### config.mk
export PLATFORM = asap7
export DESIGN_NAME = hazard_control_unit
export DESIGN_NICKNAME = d
export VERILOG_FILES = /design/src/rtl/hazard_control_unit.sv
export SDC_FILE = /design/constraint.sdc
export NUM_CORES = 1
export LEC_CHECK = 0
export BUFFER_PORTS_ARGS = -buffer_cell BUFx2_ASAP7_75t_R
export CAP_MARGIN = 40
export CORE_ASPECT_RATIO = 1.75
export CORE_UTILIZATION = 50
export CORNER = BC
export DETAILED_ROUTE_END_ITERATION = 10
export PLACE_DENSITY = 0.86
export SLEW_MARGIN = 25
export SYNTH_ARGS = -nofsm -noshare
export SYNTH_HDL_FRONTEND = slang
export SYNTH_SLANG_ARGS = --single-unit
### constraint.sdc
# times in ps, capacitances in fF
create_clock -name clk_i -period 540 [get_ports clk_i]
set_input_delay 108 -clock clk_i [delete_from_list [all_inputs] [get_ports clk_i]]
set_output_delay 108 -clock clk_i [all_outputs]
set_load 1 [all_outputs]
### src/rtl/hazard_control_unit.sv
// rtl/hazard_control_unit.sv - load-use stall, branch flush, memory freeze and forwarding control
// Tracks EX/MEM destination shadows so only decode-side inputs are needed each cycle.
module hazard_control_unit #(
    parameter int         CNT_W   = 16,
    parameter logic [1:0] FWD_RF  = 2'b00,
    parameter logic [1:0] FWD_EX  = 2'b01,
    parameter logic [1:0] FWD_MEM = 2'b10
) (
    input  logic             clk_i,
    input  logic             rst_ni,
    input  logic             id_valid_i,
    input  logic [4:0]       id_rs1_addr_i,
    input  logic [4:0]       id_rs2_addr_i,
    input  logic             id_uses_rs1_i,
    input  logic             id_uses_rs2_i,
    input  logic [4:0]       id_rd_addr_i,
    input  logic             id_rd_wr_en_i,
    input  logic             id_is_load_i,
    input  logic             branch_taken_i,
    input  logic             mem_busy_i,
    output logic             stall_o,
    output logic             pc_hold_o,
    output logic             flush_o,
    output logic             freeze_o,
    output logic [1:0]       forward_reg1_o,
    output logic [1:0]       forward_reg2_o,
    output logic [CNT_W-1:0] stall_count_o,
    output logic [CNT_W-1:0] flush_count_o
);

    typedef enum logic [1:0] {
        ST_RUN,
        ST_STALL_LU,
        ST_FREEZE
    } state_e;

    localparam logic [CNT_W-1:0] CNT_ONE = CNT_W'(1);
    localparam logic [CNT_W-1:0] CNT_MAX = {CNT_W{1'b1}};

    state_e           state_q, state_d;
    logic             ex_valid_q, ex_wr_q, ex_ld_q;
    logic [4:0]       ex_rd_q;
    logic             mem_valid_q, mem_wr_q;
    logic [4:0]       mem_rd_q;
    logic             pending_flush_q;
    logic [CNT_W-1:0] stall_cnt_q, flush_cnt_q;

    logic ex_match1, ex_match2, mem_match1, mem_match2;
    logic load_use, freeze_w, flush_w, stall_w;

    assign ex_match1  = ex_valid_q & ex_wr_q & (ex_rd_q == id_rs1_addr_i)
                      & (id_rs1_addr_i != 5'd0) & id_uses_rs1_i;
    assign ex_match2  = ex_valid_q & ex_wr_q & (ex_rd_q == id_rs2_addr_i)
                      & (id_rs2_addr_i != 5'd0) & id_uses_rs2_i;
    assign mem_match1 = mem_valid_q & mem_wr_q & (mem_rd_q == id_rs1_addr_i)
                      & (id_rs1_addr_i != 5'd0) & id_uses_rs1_i;
    assign mem_match2 = mem_valid_q & mem_wr_q & (mem_rd_q == id_rs2_addr_i)
                      & (id_rs2_addr_i != 5'd0) & id_uses_rs2_i;

    assign load_use = id_valid_i & ex_ld_q & (ex_match1 | ex_match2);

    // A deferred flush can only be pending on the cycle right after a freeze,
    // which is always spent in ST_FREEZE with mem_busy_i already low.
    assign freeze_w = mem_busy_i;
    assign flush_w  = ~freeze_w & (branch_taken_i | (pending_flush_q & (state_q == ST_FREEZE)));
    assign stall_w  = ~freeze_w & ~flush_w & load_use;

    always_comb begin
        state_d = ST_RUN;
        if (freeze_w) begin
            state_d = ST_FREEZE;
        end else if (stall_w) begin
            state_d = ST_STALL_LU;
        end
    end

    // Outputs read as zero the instant reset asserts, without waiting for a clock.
    assign stall_o   = rst_ni & stall_w;
    assign pc_hold_o = rst_ni & (stall_w | freeze_w);
    assign flush_o   = rst_ni & flush_w;
    assign freeze_o  = rst_ni & freeze_w;

    always_comb begin
        forward_reg1_o = FWD_RF;
        if (ex_match1 && !ex_ld_q) begin
            forward_reg1_o = FWD_EX;
        end else if (mem_match1) begin
            forward_reg1_o = FWD_MEM;
        end
    end

    always_comb begin
        forward_reg2_o = FWD_RF;
        if (ex_match2 && !ex_ld_q) begin
            forward_reg2_o = FWD_EX;
        end else if (mem_match2) begin
            forward_reg2_o = FWD_MEM;
        end
    end

    assign stall_count_o = stall_cnt_q;
    assign flush_count_o = flush_cnt_q;

    always_ff @(posedge clk_i or negedge rst_ni) begin
        if (!rst_ni) begin
            state_q         <= ST_RUN;
            ex_valid_q      <= 1'b0;
            ex_wr_q         <= 1'b0;
            ex_ld_q         <= 1'b0;
            ex_rd_q         <= 5'd0;
            mem_valid_q     <= 1'b0;
            mem_wr_q        <= 1'b0;
            mem_rd_q        <= 5'd0;
            pending_flush_q <= 1'b0;
            stall_cnt_q     <= '0;
            flush_cnt_q     <= '0;
        end else begin
            state_q <= state_d;
            if (freeze_w && branch_taken_i) begin
                pending_flush_q <= 1'b1;
            end else if (flush_w) begin
                pending_flush_q <= 1'b0;
            end
            if (!freeze_w) begin
                mem_valid_q <= ex_valid_q;
                mem_wr_q    <= ex_wr_q;
                mem_rd_q    <= ex_rd_q;
                ex_valid_q  <= id_valid_i & ~(stall_w | flush_w);
                ex_wr_q     <= id_rd_wr_en_i;
                ex_ld_q     <= id_is_load_i & id_valid_i & ~(stall_w | flush_w);
                ex_rd_q     <= id_rd_addr_i;
            end
            if (stall_w && stall_cnt_q != CNT_MAX) begin
                stall_cnt_q <= stall_cnt_q + CNT_ONE;
            end
            if (flush_w && flush_cnt_q != CNT_MAX) begin
                flush_cnt_q <= flush_cnt_q + CNT_ONE;
            end
        end
    end

endmodule

### After elaboration in Yosys (flattened, before gate mapping)

Index checks and enable logic that the tools add are counted.

| word-level totals | value |
|---|---|
| bits in latches | 0 |
| bits in writable memories | 0 |
| input port bits | 24 |
| memory bits (read-only) | 0 |
| flip-flop bits (word level) | 50 |
| memories kept | 0 |

| cells by class | value |
|---|---|
| mux-type cells | 8 |
| multiply operators | 0 |
| reduce and logical (&&, ||, !) cells | 9 |
| add/sub/neg operators | 2 |
| shift-type cells | 0 |
| equality and inequality tests | 7 |
| bitwise gates (word level) | 34 |
| div/mod/pow operators | 0 |
| $lt $le $gt $ge | 0 |

Operators with widths:

| cell | count |
|---|---|
| $add 16x1->16 const B | 2 |
| $ne 16x16->1 const B | 2 |
| $and 1x1->1 | 27 |
| $eq 5x5->1 | 4 |
| $mux 2 | 5 |
| $reduce_bool 5->1 | 2 |
| $logic_and 1x1->1 | 5 |
| $or 1x1->1 | 4 |
| $mux 1 | 3 |
| $not 1->1 | 3 |
| $eq 2x2->1 const B | 1 |
| $reduce_bool 2->1 | 1 |
| $logic_not 1->1 | 1 |

### Depth between registers and ports, before layout

Gate-level depths: netlist of the first run.

| logic depth | value |
|---|---|
| depth in word-level cells | 10 |
| gate-level depth with buffers | 7 |
| gate-level depth less buffers | 6 |

### Worst setup path before layout of the first run

OpenSTA, ideal clock, no wires.

| path | value |
|---|---|
| path type | input-to-output |
| from | input port id_rs1_addr_i[2] |
| to | output port stall_o |
| data arrival time | 240.9 ps |
| setup slack | 191.1 ps |
| buffers on the path | 1 |
| cell stages on the path | 7 |
| path through | XOR2x1 > AND5x1 > AND4x1 > OAI21x1 > BUFx6f > INVx2 > AND2x2 |

| on the way | value |
|---|---|
| word-level cells in the longest chain between the ends | 8 |

RTL lines:

| element | line | source |
|---|---|---|
| start, declared | 12 | `input logic [4:0] id_rs1_addr_i,` |
| $eq 5x5->1 | 51 | `assign ex_match1 = ex_valid_q & ex_wr_q & (ex_rd_q == id_rs1_addr_i)` |
| $and 1x1->1 | 51 |  |
| $and 1x1->1 * (2 in a row) | 52 | `& (id_rs1_addr_i != 5'd0) & id_uses_rs1_i;` |
| $or 1x1->1 * | 60 | `assign load_use = id_valid_i & ex_ld_q & (ex_match1 \| ex_match2);` |
| $and 1x1->1 * | 60 |  |
| $and 1x1->1 * | 66 | `assign stall_w = ~freeze_w & ~flush_w & load_use;` |
| $and 1x1->1 * | 78 | `assign stall_o = rst_ni & stall_w;` |
| end, declared | 21 | `output logic stall_o,` |

Mark *: on every way between the ends. The rest lies on a longest branch, timed or not.

### Worst setup path after layout of the first run

| path | value |
|---|---|
| from | input port mem_busy_i |
| to | output port stall_o |

| on the way | value |
|---|---|
| word-level cells in the longest chain between the ends | 6 |

RTL lines:

| element | line | source |
|---|---|---|
| start, declared | 20 | `input logic mem_busy_i,` |
| $not 1->1 * | 65, 66 |  |
| $and 1x1->1 | 65 | `assign flush_w = ~freeze_w & (branch_taken_i \| (pending_flush_q & (state_q == ST_FREEZE)));` |
| $not 1->1 | 66 |  |
| $and 1x1->1 * (2 in a row) | 66 |  |
| $and 1x1->1 * | 78 |  |

Marked as above.

==> results of run 1 <==
==> per-layer routing <==
layer,GRT usage,share of wire,vias up
M5,0.0312,0.046,0
M7,0,0,-
M3,0.165,0.55,138
M1,-,-,1005
M4,0.0255,0.077,39
M6,0,0,0
M2,0.147,0.33,1427
==> critical path, stage by stage <==
cell	delay, ps
BUFx2	35
INVx1	41
AND4x1	30
OAI21x1	37
INVx2	18
AND2x2	18
BUFx2	13
==> logic make-up (layout without fill, tap and decap cells) <==
| kind of cell | count (synthesis) | count (layout) |
|---|---|---|
| AO/OA/AOI/OAI | 30 | 30 |
| XOR/XNOR | 41 | 41 |
| buffers and inverters | 52 | 119 |
| flip-flops | 50 | 50 |
| other | 1 | 50 |
| AND/OR/NAND/NOR | 85 | 85 |
==> flip-flops by register name, indices dropped and copies added, names as in the netlist <==
| name | count |
|---|---|
| pending_flush_q | 1 |
| mem_wr_q | 1 |
| stall_count_o | 16 |
| mem_rd_q | 5 |
| ex_wr_q | 1 |
| ex_rd_q | 5 |
| flush_count_o | 16 |
| state_q | 2 |
| mem_valid_q | 1 |
| ex_ld_q | 1 |
| ex_valid_q | 1 |
==> worst paths after layout <==
path	depth (start not counted)	slack, ps	endpoint	startpoint
max in group asynchronous	2	405	mem_rd_q[1]	rst_ni
min reg2reg	1	41	stall_count_o[15]	stall_count_o[15]
min	1	41	stall_count_o[15]	stall_count_o[15]
max	7	124	stall_o	mem_busy_i
max reg2reg	6	284	stall_count_o[11]	ex_rd_q[0]
min in group asynchronous	1	70	flush_count_o[0]	rst_ni
==> cell usage after synthesis, drive strengths merged <==
cell / n / area [sq um]
DFFASRHQN: 50 / 19.0
INV: 47 / 2.07
XNOR2: 34 / 5.58
OR4: 18 / 1.85
OR3: 15 / 1.33
AND2: 13 / 1.14
OA21: 10 / 1.02
NAND2: 9 / 0.787
NOR2: 9 / 0.846
XOR2: 7 / 1.21
AO21: 6 / 0.525
OAI21: 6 / 0.700
OR2: 6 / 0.525
OR5: 6 / 0.700
BUF: 5 / 0.510
AND4: 4 / 0.408
AOI21: 3 / 0.350
AND5: 2 / 0.233
NOR3: 2 / 0.321
AND3: 1 / 0.0875
AO211: 1 / 0.233
AO22: 1 / 0.131
AO32: 1 / 0.117
AOI22: 1 / 0.146
OA222: 1 / 0.175
TIEHI: 1 / 0.0437
==> layout make-up <==
class                      count  area, sq um
multi-input combinational    156         18.4
clock buffer                   8        0.991
tap                           86         2.51
fill                         410         27.9
inverter                      47         2.07
timing repair buffer          64         4.68
sequential                    50         19.0
tie                           50         2.19
==> power by group through the flow <==
| stage | registers (mW) | clock network [mW] | logic, mW |
|---|---|---|---|
| 5_1_grt | 0.149 | 0.0927 | 0.0955 |
| 3_3_place_gp | 0.151 | 0 | 0.0900 |
| 6_report | 0.148 | 0.0874 | 0.0908 |
| 3_5_place_dp | 0.151 | 0 | 0.0909 |
| 4_1_cts | 0.148 | 0.0888 | 0.0914 |
| 2_1_floorplan | 0.148 | 0 | 0.0651 |
==> reports/metrics.cfg, run 1 <==
[min_path]
hold_path_class = flop to flop

[placement]
placed_area_sq_um = 48.8
io_buffer_count = 63
place_congestion = 0.568
dp.cells = 453
pre_cts_slack_ps = 126
dp_hpwl_um = 571

[sta]
maxSlewHeadroom = 0.696
worstMarginPinSlew_ps = 97.3
rsz0062_at_grt = no
fin_ws_ps = 124
hold_violations = 0
drv_slew = 0
layout_min_cycle_time_ps = 416
finalSetupViolCount = 0
timing.fmax_mhz = 2400
holdWs_ps = 40.8
timing.final.crit_share = 0.770
finalSetupTns_ps = 0
finClkSkew_ps = 2.88

[die]
initial_utilization = 0.514
die-width_um = 8.76
die_h_um = 13.8
coreArea_sq_um = 77.7
io_pins = 64
dieArea_sq_um = 121
row_count = 43

[layout]
mostFrequentLayoutCells = BUFx2, DFFASRHQNx1, TIEHIx1
stdcell_count = 461
drive_gt1_frac = 0.355
areaGrowthSynthToFinish_pct = 24.5
layout_commonest_cell = BUFx2
post-route-util = 0.641
diodes = 0
final_area_sq_um = 49.8
nets = 398

[logic_synthesis]
synth.distinct_cells = 33
synth-adder-area-share = 0
synth_xor_xnor_area_share = 0.170
synth_comb_area_leader = simple AND/OR/NAND/NOR gates
yosys.area_share.simple = 0.206
ys_warn_count = 1
syn-cell-area_sq_um = 40.0
netlist_instances = 259
synth.yosys.seq_area_share = 0.474
synth_compound_area_frac = 0.0849
syn_area_per_cell_sq_um = 0.154
ys_seq_elements = 50

[worst_setup_path]
start_kind = input port
critPathKind = input port to output pin
worst_ep_arrival_time_ps = 308
critPathCaptureType = output pin
required_ps = 432
worstPathMaxFanout = 28

[detailed_routing]
vias = 2609
m4WireLength_um = 55
drt-vias-per-instance = 5.66
dr.pass1.iters = 4
drt_iter0_drc = 31
drt.antenna.violating_nets = 0
wl_m2_um = 234
remaining_drc_errors = 0
routed_wl_um = 714
post_drt_wl_per_cell_um = 1.55
wl_m3_um = 390

[clock_network]
clock_latency_ps = 43
numCtsBuffers = 5
path_clk_slew_ps = 18
htree_levels = 2
cts_resized = 0
cts_tree = done
cts-root-buf = BUFx4
clockBufferDepth = 2
post-cts-setup-buffers = 0
hold_buffers = 0
clock_sinks = 50

[power_and_ir_drop]
clock_power_share = 0.268
peakVddDrop_v = 0.00219
total_leakage_power_nw = 24.8
pwr-share-comb = 0.278
p_seq_frac = 0.454
power.switching_mw = 0.100
power_density_nw_per_um2 = 6550
switching_share = 0.306
internal_power_mw = 0.226
finalPower_mw = 0.326

[global_route]
grt_pass1_wl_um = 1180
track_usage = 0.0756
grt-ovfl-total = 0
grt_max_degree = 39
grt_pass1_vias = 2552

[outcome]
status = complete, no violations

[run]
cap_violations = 0

(Power assumes the default switching activity.)
==> inputs of run 2 (changes only) <==
- ABC_AREA: unset -> 1
- PLACE_DENSITY: 0.86 -> 0.85
- clock period: 540 -> 428 ps (I/O delays scaled with it)
==> run 2 against run 1 <==
Final cell count increased by 17%. Flip-flop and latch count unchanged. Critical path depth increased by 1. Critical endpoint is now pc_hold_o. Highest routed layer unchanged.
==> reports/metrics.cfg, run 2 <==
[outcome]
status = complete, no violations

[worst_setup_path]
crit_path_cell_trace = XNOR2x2 -> NOR2x1 -> NAND3x1 -> NOR2x1 -> OAI21x1 -> INVx1 -> AO21x1 -> BUFx2
critPathCaptureType = output pin
reg2regPathDepth = 8
worstPathMaxFanout = 4
cp_common_cell = NOR2x1
max_stage_delay_ps = 59
critPathKind = flop to output pin
worst_ep_arrival_time_ps = 229
crit_family = flip-flops
critPathBufInv = 2
slowest_stage = DFFASRHQNx1
start_kind = flop
required_ps = 342
worst-path-stages = 8

[global_route]
grt-ovfl-total = 0
grt_pass1_vias = 3183
grt_max_degree = 49
track_usage = 0.0771
grt_pass1_wl_um = 1430

[logic_synthesis]
synth.area.top_cells = DFFASRHQNx1, XOR2x2, OAI21x1
synth_top_area_frac = 0.395
syn_area_per_cell_sq_um = 0.146
yosys-top-cells-count = DFFASRHQNx1, INVx1, XOR2x2
synth.yosys.seq_area_share = 0.395
ys_seq_elements = 50
synth.largest_area_cell = DFFASRHQNx1
yosysMostFrequentCell = DFFASRHQNx1
netlist_instances = 329
syn-cell-area_sq_um = 48.0
synth.distinct_cells = 32
synthArstFlopShare = 1.00
synth_ff_type = DFFASRHQNx1
ys_warn_count = 1

[sta]
worstMarginPinSlew_ps = 118
finalSetupViolCount = 0
finalSetupTns_ps = 0
hold_violations = 0
finClkSkew_ps = 3.43
timing.final.crit_share = 0.734
fin_ws_ps = 114
rsz0062_at_grt = no
drv_slew = 0
timing.fmax_mhz = 3180
maxSlewHeadroom = 0.630
layout_min_cycle_time_ps = 314

[power_and_ir_drop]
power_density_nw_per_um2 = 8560
finalPower_mw = 0.494
total_leakage_power_nw = 30.4
peakVddDrop_v = 0.00250

[placement]
dp_hpwl_um = 661
place_congestion = 0.545
io_buffer_count = 63
pre_cts_slack_ps = 119

[die]
coreArea_sq_um = 93.2
die-width_um = 9.41
die_h_um = 15.0
io_pins = 64
dieArea_sq_um = 141
initial_utilization = 0.515
row_count = 47

[min_path]
hold_path_class = input port to asynchronous set/reset pin

[clock_network]
path_clk_slew_ps = 22
cts_resized = 0
htree_levels = 2
clock_sinks = 50
numCtsBuffers = 5
post-cts-setup-buffers = 0
clock_latency_ps = 44
cts-root-buf = BUFx4
hold_buffers = 0
clockBufferDepth = 2
cts_tree = done

[detailed_routing]
dr.pass1.iters = 3
remaining_drc_errors = 0
drt_iter0_drc = 25
drt.antenna.violating_nets = 0
routed_wl_um = 829
drt-vias-per-instance = 5.64
vias = 3034
post_drt_wl_per_cell_um = 1.54

[run]
cap_violations = 0

[layout]
mostFrequentLayoutCells = BUFx2, DFFASRHQNx1, TIEHIx1
diodes = 0
nets = 467
drive_gt1_frac = 0.340
areaGrowthSynthToFinish_pct = 20.1
layout_commonest_cell = BUFx2

==> run 2: layer usage <==
layer / wire length (um) / share of wire / global-route usage
M3: 443 / 0.53 / 0.167
M2: 282 / 0.34 / 0.152
M5: 33 / 0.040 / 0.0290
M7: 0 / 0 / 0
M6: 0 / 0 / 0
M4: 70 / 0.084 / 0.0260
==> run 2: cells by family (layout without fill, tap and decap cells) <==
family,Yosys count,after routing,synth area share
buffers and inverters,57,123,0.0643
AOI/OAI and AO/OA,60,60,0.142
and+or+nand+nor,118,118,0.254
DFF,50,50,0.395
xor gates and xnor gates,43,43,0.144
other,1,50,0.000910
==> run 2: path summary, 6_finish.rpt <==
| path | start | to | slack [ps] |
|---|---|---|---|
| max | ex_rd_q[1] | pc_hold_o | 114 |
| min | rst_ni | flush_count_o[11] | 35 |
| max reg2reg | stall_count_o[0] | stall_count_o[8] | 174 |
| min reg2reg | flush_count_o[14] | flush_count_o[14] | 40 |
| max in group asynchronous | rst_ni | flush_count_o[14] | 322 |
| min in group clk_i | flush_count_o[14] | flush_count_o[14] | 40 |
==> run 2: final cells by class <==
class                      count  area [sq um]
clock buffer                   6         0.685
clock inverter                 2         0.146
tie                           50          2.19
inverter                      49          2.19
fill                         497          35.5
sequential                    50          19.0
tap                           94          2.74
multi-input combinational    221          26.0
timing repair buffer          66          4.86
==> run 2: worst register-to-register path, stage by stage (launching register included) <==
cell and delay (ps):
DFFASRHQNx1 60, NOR3x2 26, NAND3x2 21, NOR3x2 23, NAND2x2 20, NOR2x2 35, NOR2x2 18, INVx3 20
OAI21x1 18
==> run 2: per-stage QoR <==
step	instances	utilization	hold slack [ps]	instance area, sq um
after floorplan	378	-	38.1	50.2
after global placement	530	0.610	39.5	56.9
after detailed placement	530	0.610	39.9	56.9
after CTS	538	0.619	33.8	57.7
after global routing	538	0.619	32.7	57.7
final	538	0.619	35.2	57.7
==> run 2: where the power goes <==
part | total [mW] | switching (mW) | internal, mW
combinational | 0.185 | 0.0893 | 0.0960
sequential | 0.210 | 0.0330 | 0.177
clock | 0.0990 | 0.0578 | 0.0412
==> inputs of run 3 (changes only) <==
- ABC_AREA: 1 -> 0
- PLACE_DENSITY: 0.85 -> 0.86
- clock period: 428 -> 290 ps (I/O delays scaled with it)
==> run 3 against run 2 <==
Setup slack lost 110 ps. Non-clock buffer count grew 3. Die area decreased by 14%. Combinational power is 8% lower. Largest cell class is now sequential cells. Via count is 13% lower. Register-to-register slack lost 130 ps. Largest power group unchanged. Worst hold slack lost 11 ps. Routed wire length down 12%. Flip-flop and latch count unchanged. Critical path type unchanged.
==> reports/metrics.cfg, run 3 (synthesized netlist as in run 1, its figures left out) <==
[outcome]
status = complete, no violations

[layout]
drive_gt1_frac = 0.363
areaGrowthSynthToFinish_pct = 25.7
post-route-util = 0.647
nets = 403
diodes = 0
mostFrequentLayoutCells = BUFx2, DFFASRHQNx1, TIEHIx1
layout_commonest_cell = BUFx2

[min_path]
min_from = id_rd_wr_en_i
holdPathEnd = ex_wr_q
hold_path_class = input port to flop
hold_depth = 2

[detailed_routing]
vias = 2643
dr.pass1.iters = 4
m4WireLength_um = 57
drt-vias-per-instance = 5.67
wl_m3_um = 397
drt_iter0_drc = 49
wl_m2_um = 234
remaining_drc_errors = 0
drt.antenna.violating_nets = 0
routed_wl_um = 731
post_drt_wl_per_cell_um = 1.57

[power_and_ir_drop]
total_leakage_power_nw = 25.3
power_density_nw_per_um2 = 12200
peakVddDrop_v = 0.00384

[worst_setup_path]
worstPathMaxFanout = 3
critPathKind = flop to output pin
rr_endpoint = stall_count_o[14]
critPathCaptureType = output pin
worst_ep_arrival_time_ps = 224
start_kind = flop
reg2regPathDepth = 6
reg2reg_from = stall_count_o[0]
rrSetupSlack_ps = 41
required_ps = 232

[clock_network]
clockBufferDepth = 2
numCtsBuffers = 5
htree_levels = 2
clock_sinks = 50
cts-root-buf = BUFx4
cts_resized = 0
cts_tree = done
clock_latency_ps = 44
path_clk_slew_ps = 20

[die]
io_pins = 64
row_count = 43
die-width_um = 8.76
dieArea_sq_um = 121
die_h_um = 13.8
initial_utilization = 0.514
coreArea_sq_um = 77.7

[sta]
timing.fmax_mhz = 3550
hold_violations = 0
worstMarginPinSlew_ps = 122
finalSetupTns_ps = 0
layout_min_cycle_time_ps = 282
finClkSkew_ps = 2.83
rsz0062_at_grt = no
maxSlewHeadroom = 0.619
finalSetupViolCount = 0
drv_slew = 0
timing.final.crit_share = 0.971

[global_route]
grt_pass1_wl_um = 1230
track_usage = 0.0785
grt-ovfl-total = 0
grt_pass1_vias = 2737
grt_max_degree = 51

[placement]
place_congestion = 0.570
dp_hpwl_um = 585
io_buffer_count = 63

[run]
cap_violations = 0

run 3: report_power, final:
group,leakage (nW),internal [mW],switching (mW)
clock network,0.837,0.0878,0.0783
registers,5.63,0.238,0.0371
logic,18.9,0.100,0.0709
total,25.3,0.426,0.186
run 3: area by class of cell:
type	instances	area, sq um
clock buffers	8	1.04
fillers	419	27.5
inverters	47	2.07
multi-input cells	156	18.4
flip-flops and latches	50	19.0
well taps	86	2.51
tie cells	50	2.19
repair buffers	69	5.12
run 3: per-stage QoR:
stage / std cells / total power, mW / hold WS, ps / area (sq um) / worst slack, ps
finish: 466 / 0.613 / 24.5 / 50.3 / 8.39
global route: 466 / 0.632 / 23.2 / 50.3 / 1.42
CTS: 464 / 0.616 / 23.8 / 50.1 / 4.35
detailed placement: 455 / 0.451 / 40.9 / 49.0 / 32.8
global placement: 455 / 0.448 / 39.9 / 49.0 / 35.4
floorplan: 308 / 0.397 / 37.9 / 42.1 / 39.9
run 3: timing repair:
action,4_1_cts,5_1_grt
endpoints found under the setup margin,2,2
pin swaps,0,4
setup buffers,1,2
hold buffers,0,0
run 3: layer usage:
metal | vias to the layer above | share of wire | GRT usage
M1 | 1012 | - | -
M2 | 1457 | 0.32 | 0.145
M3 | 138 | 0.54 | 0.174
M4 | 36 | 0.078 | 0.0245
M5 | 0 | 0.056 | 0.0398
M6 | 0 | 0 | 0
M7 | - | 0 | 0
run 3: how the worst max path moves through the flow:
stage                           from                end  slack [ps]  cells past startpoint
detailed placement  id_rs1_addr_i[2]  stall_count_o[11]          33                      8
CTS                       ex_rd_q[3]            stall_o           4                      7
floorplan                 ex_rd_q[0]            stall_o          40                      7
global route              ex_rd_q[0]          pc_hold_o           1                      7
finish                    ex_rd_q[0]            stall_o           8                      7
global placement    id_rs1_addr_i[2]  stall_count_o[11]          35                      8
run 3: critical path, cell delays in order (launching register included):
cell and delay, ps:
DFFASRHQNx1 56, XOR2x1 20, AND5x1 28, AND4x1 25, OAI21x1 12, INVx2 10
AND2x2 15, BUFx2 13
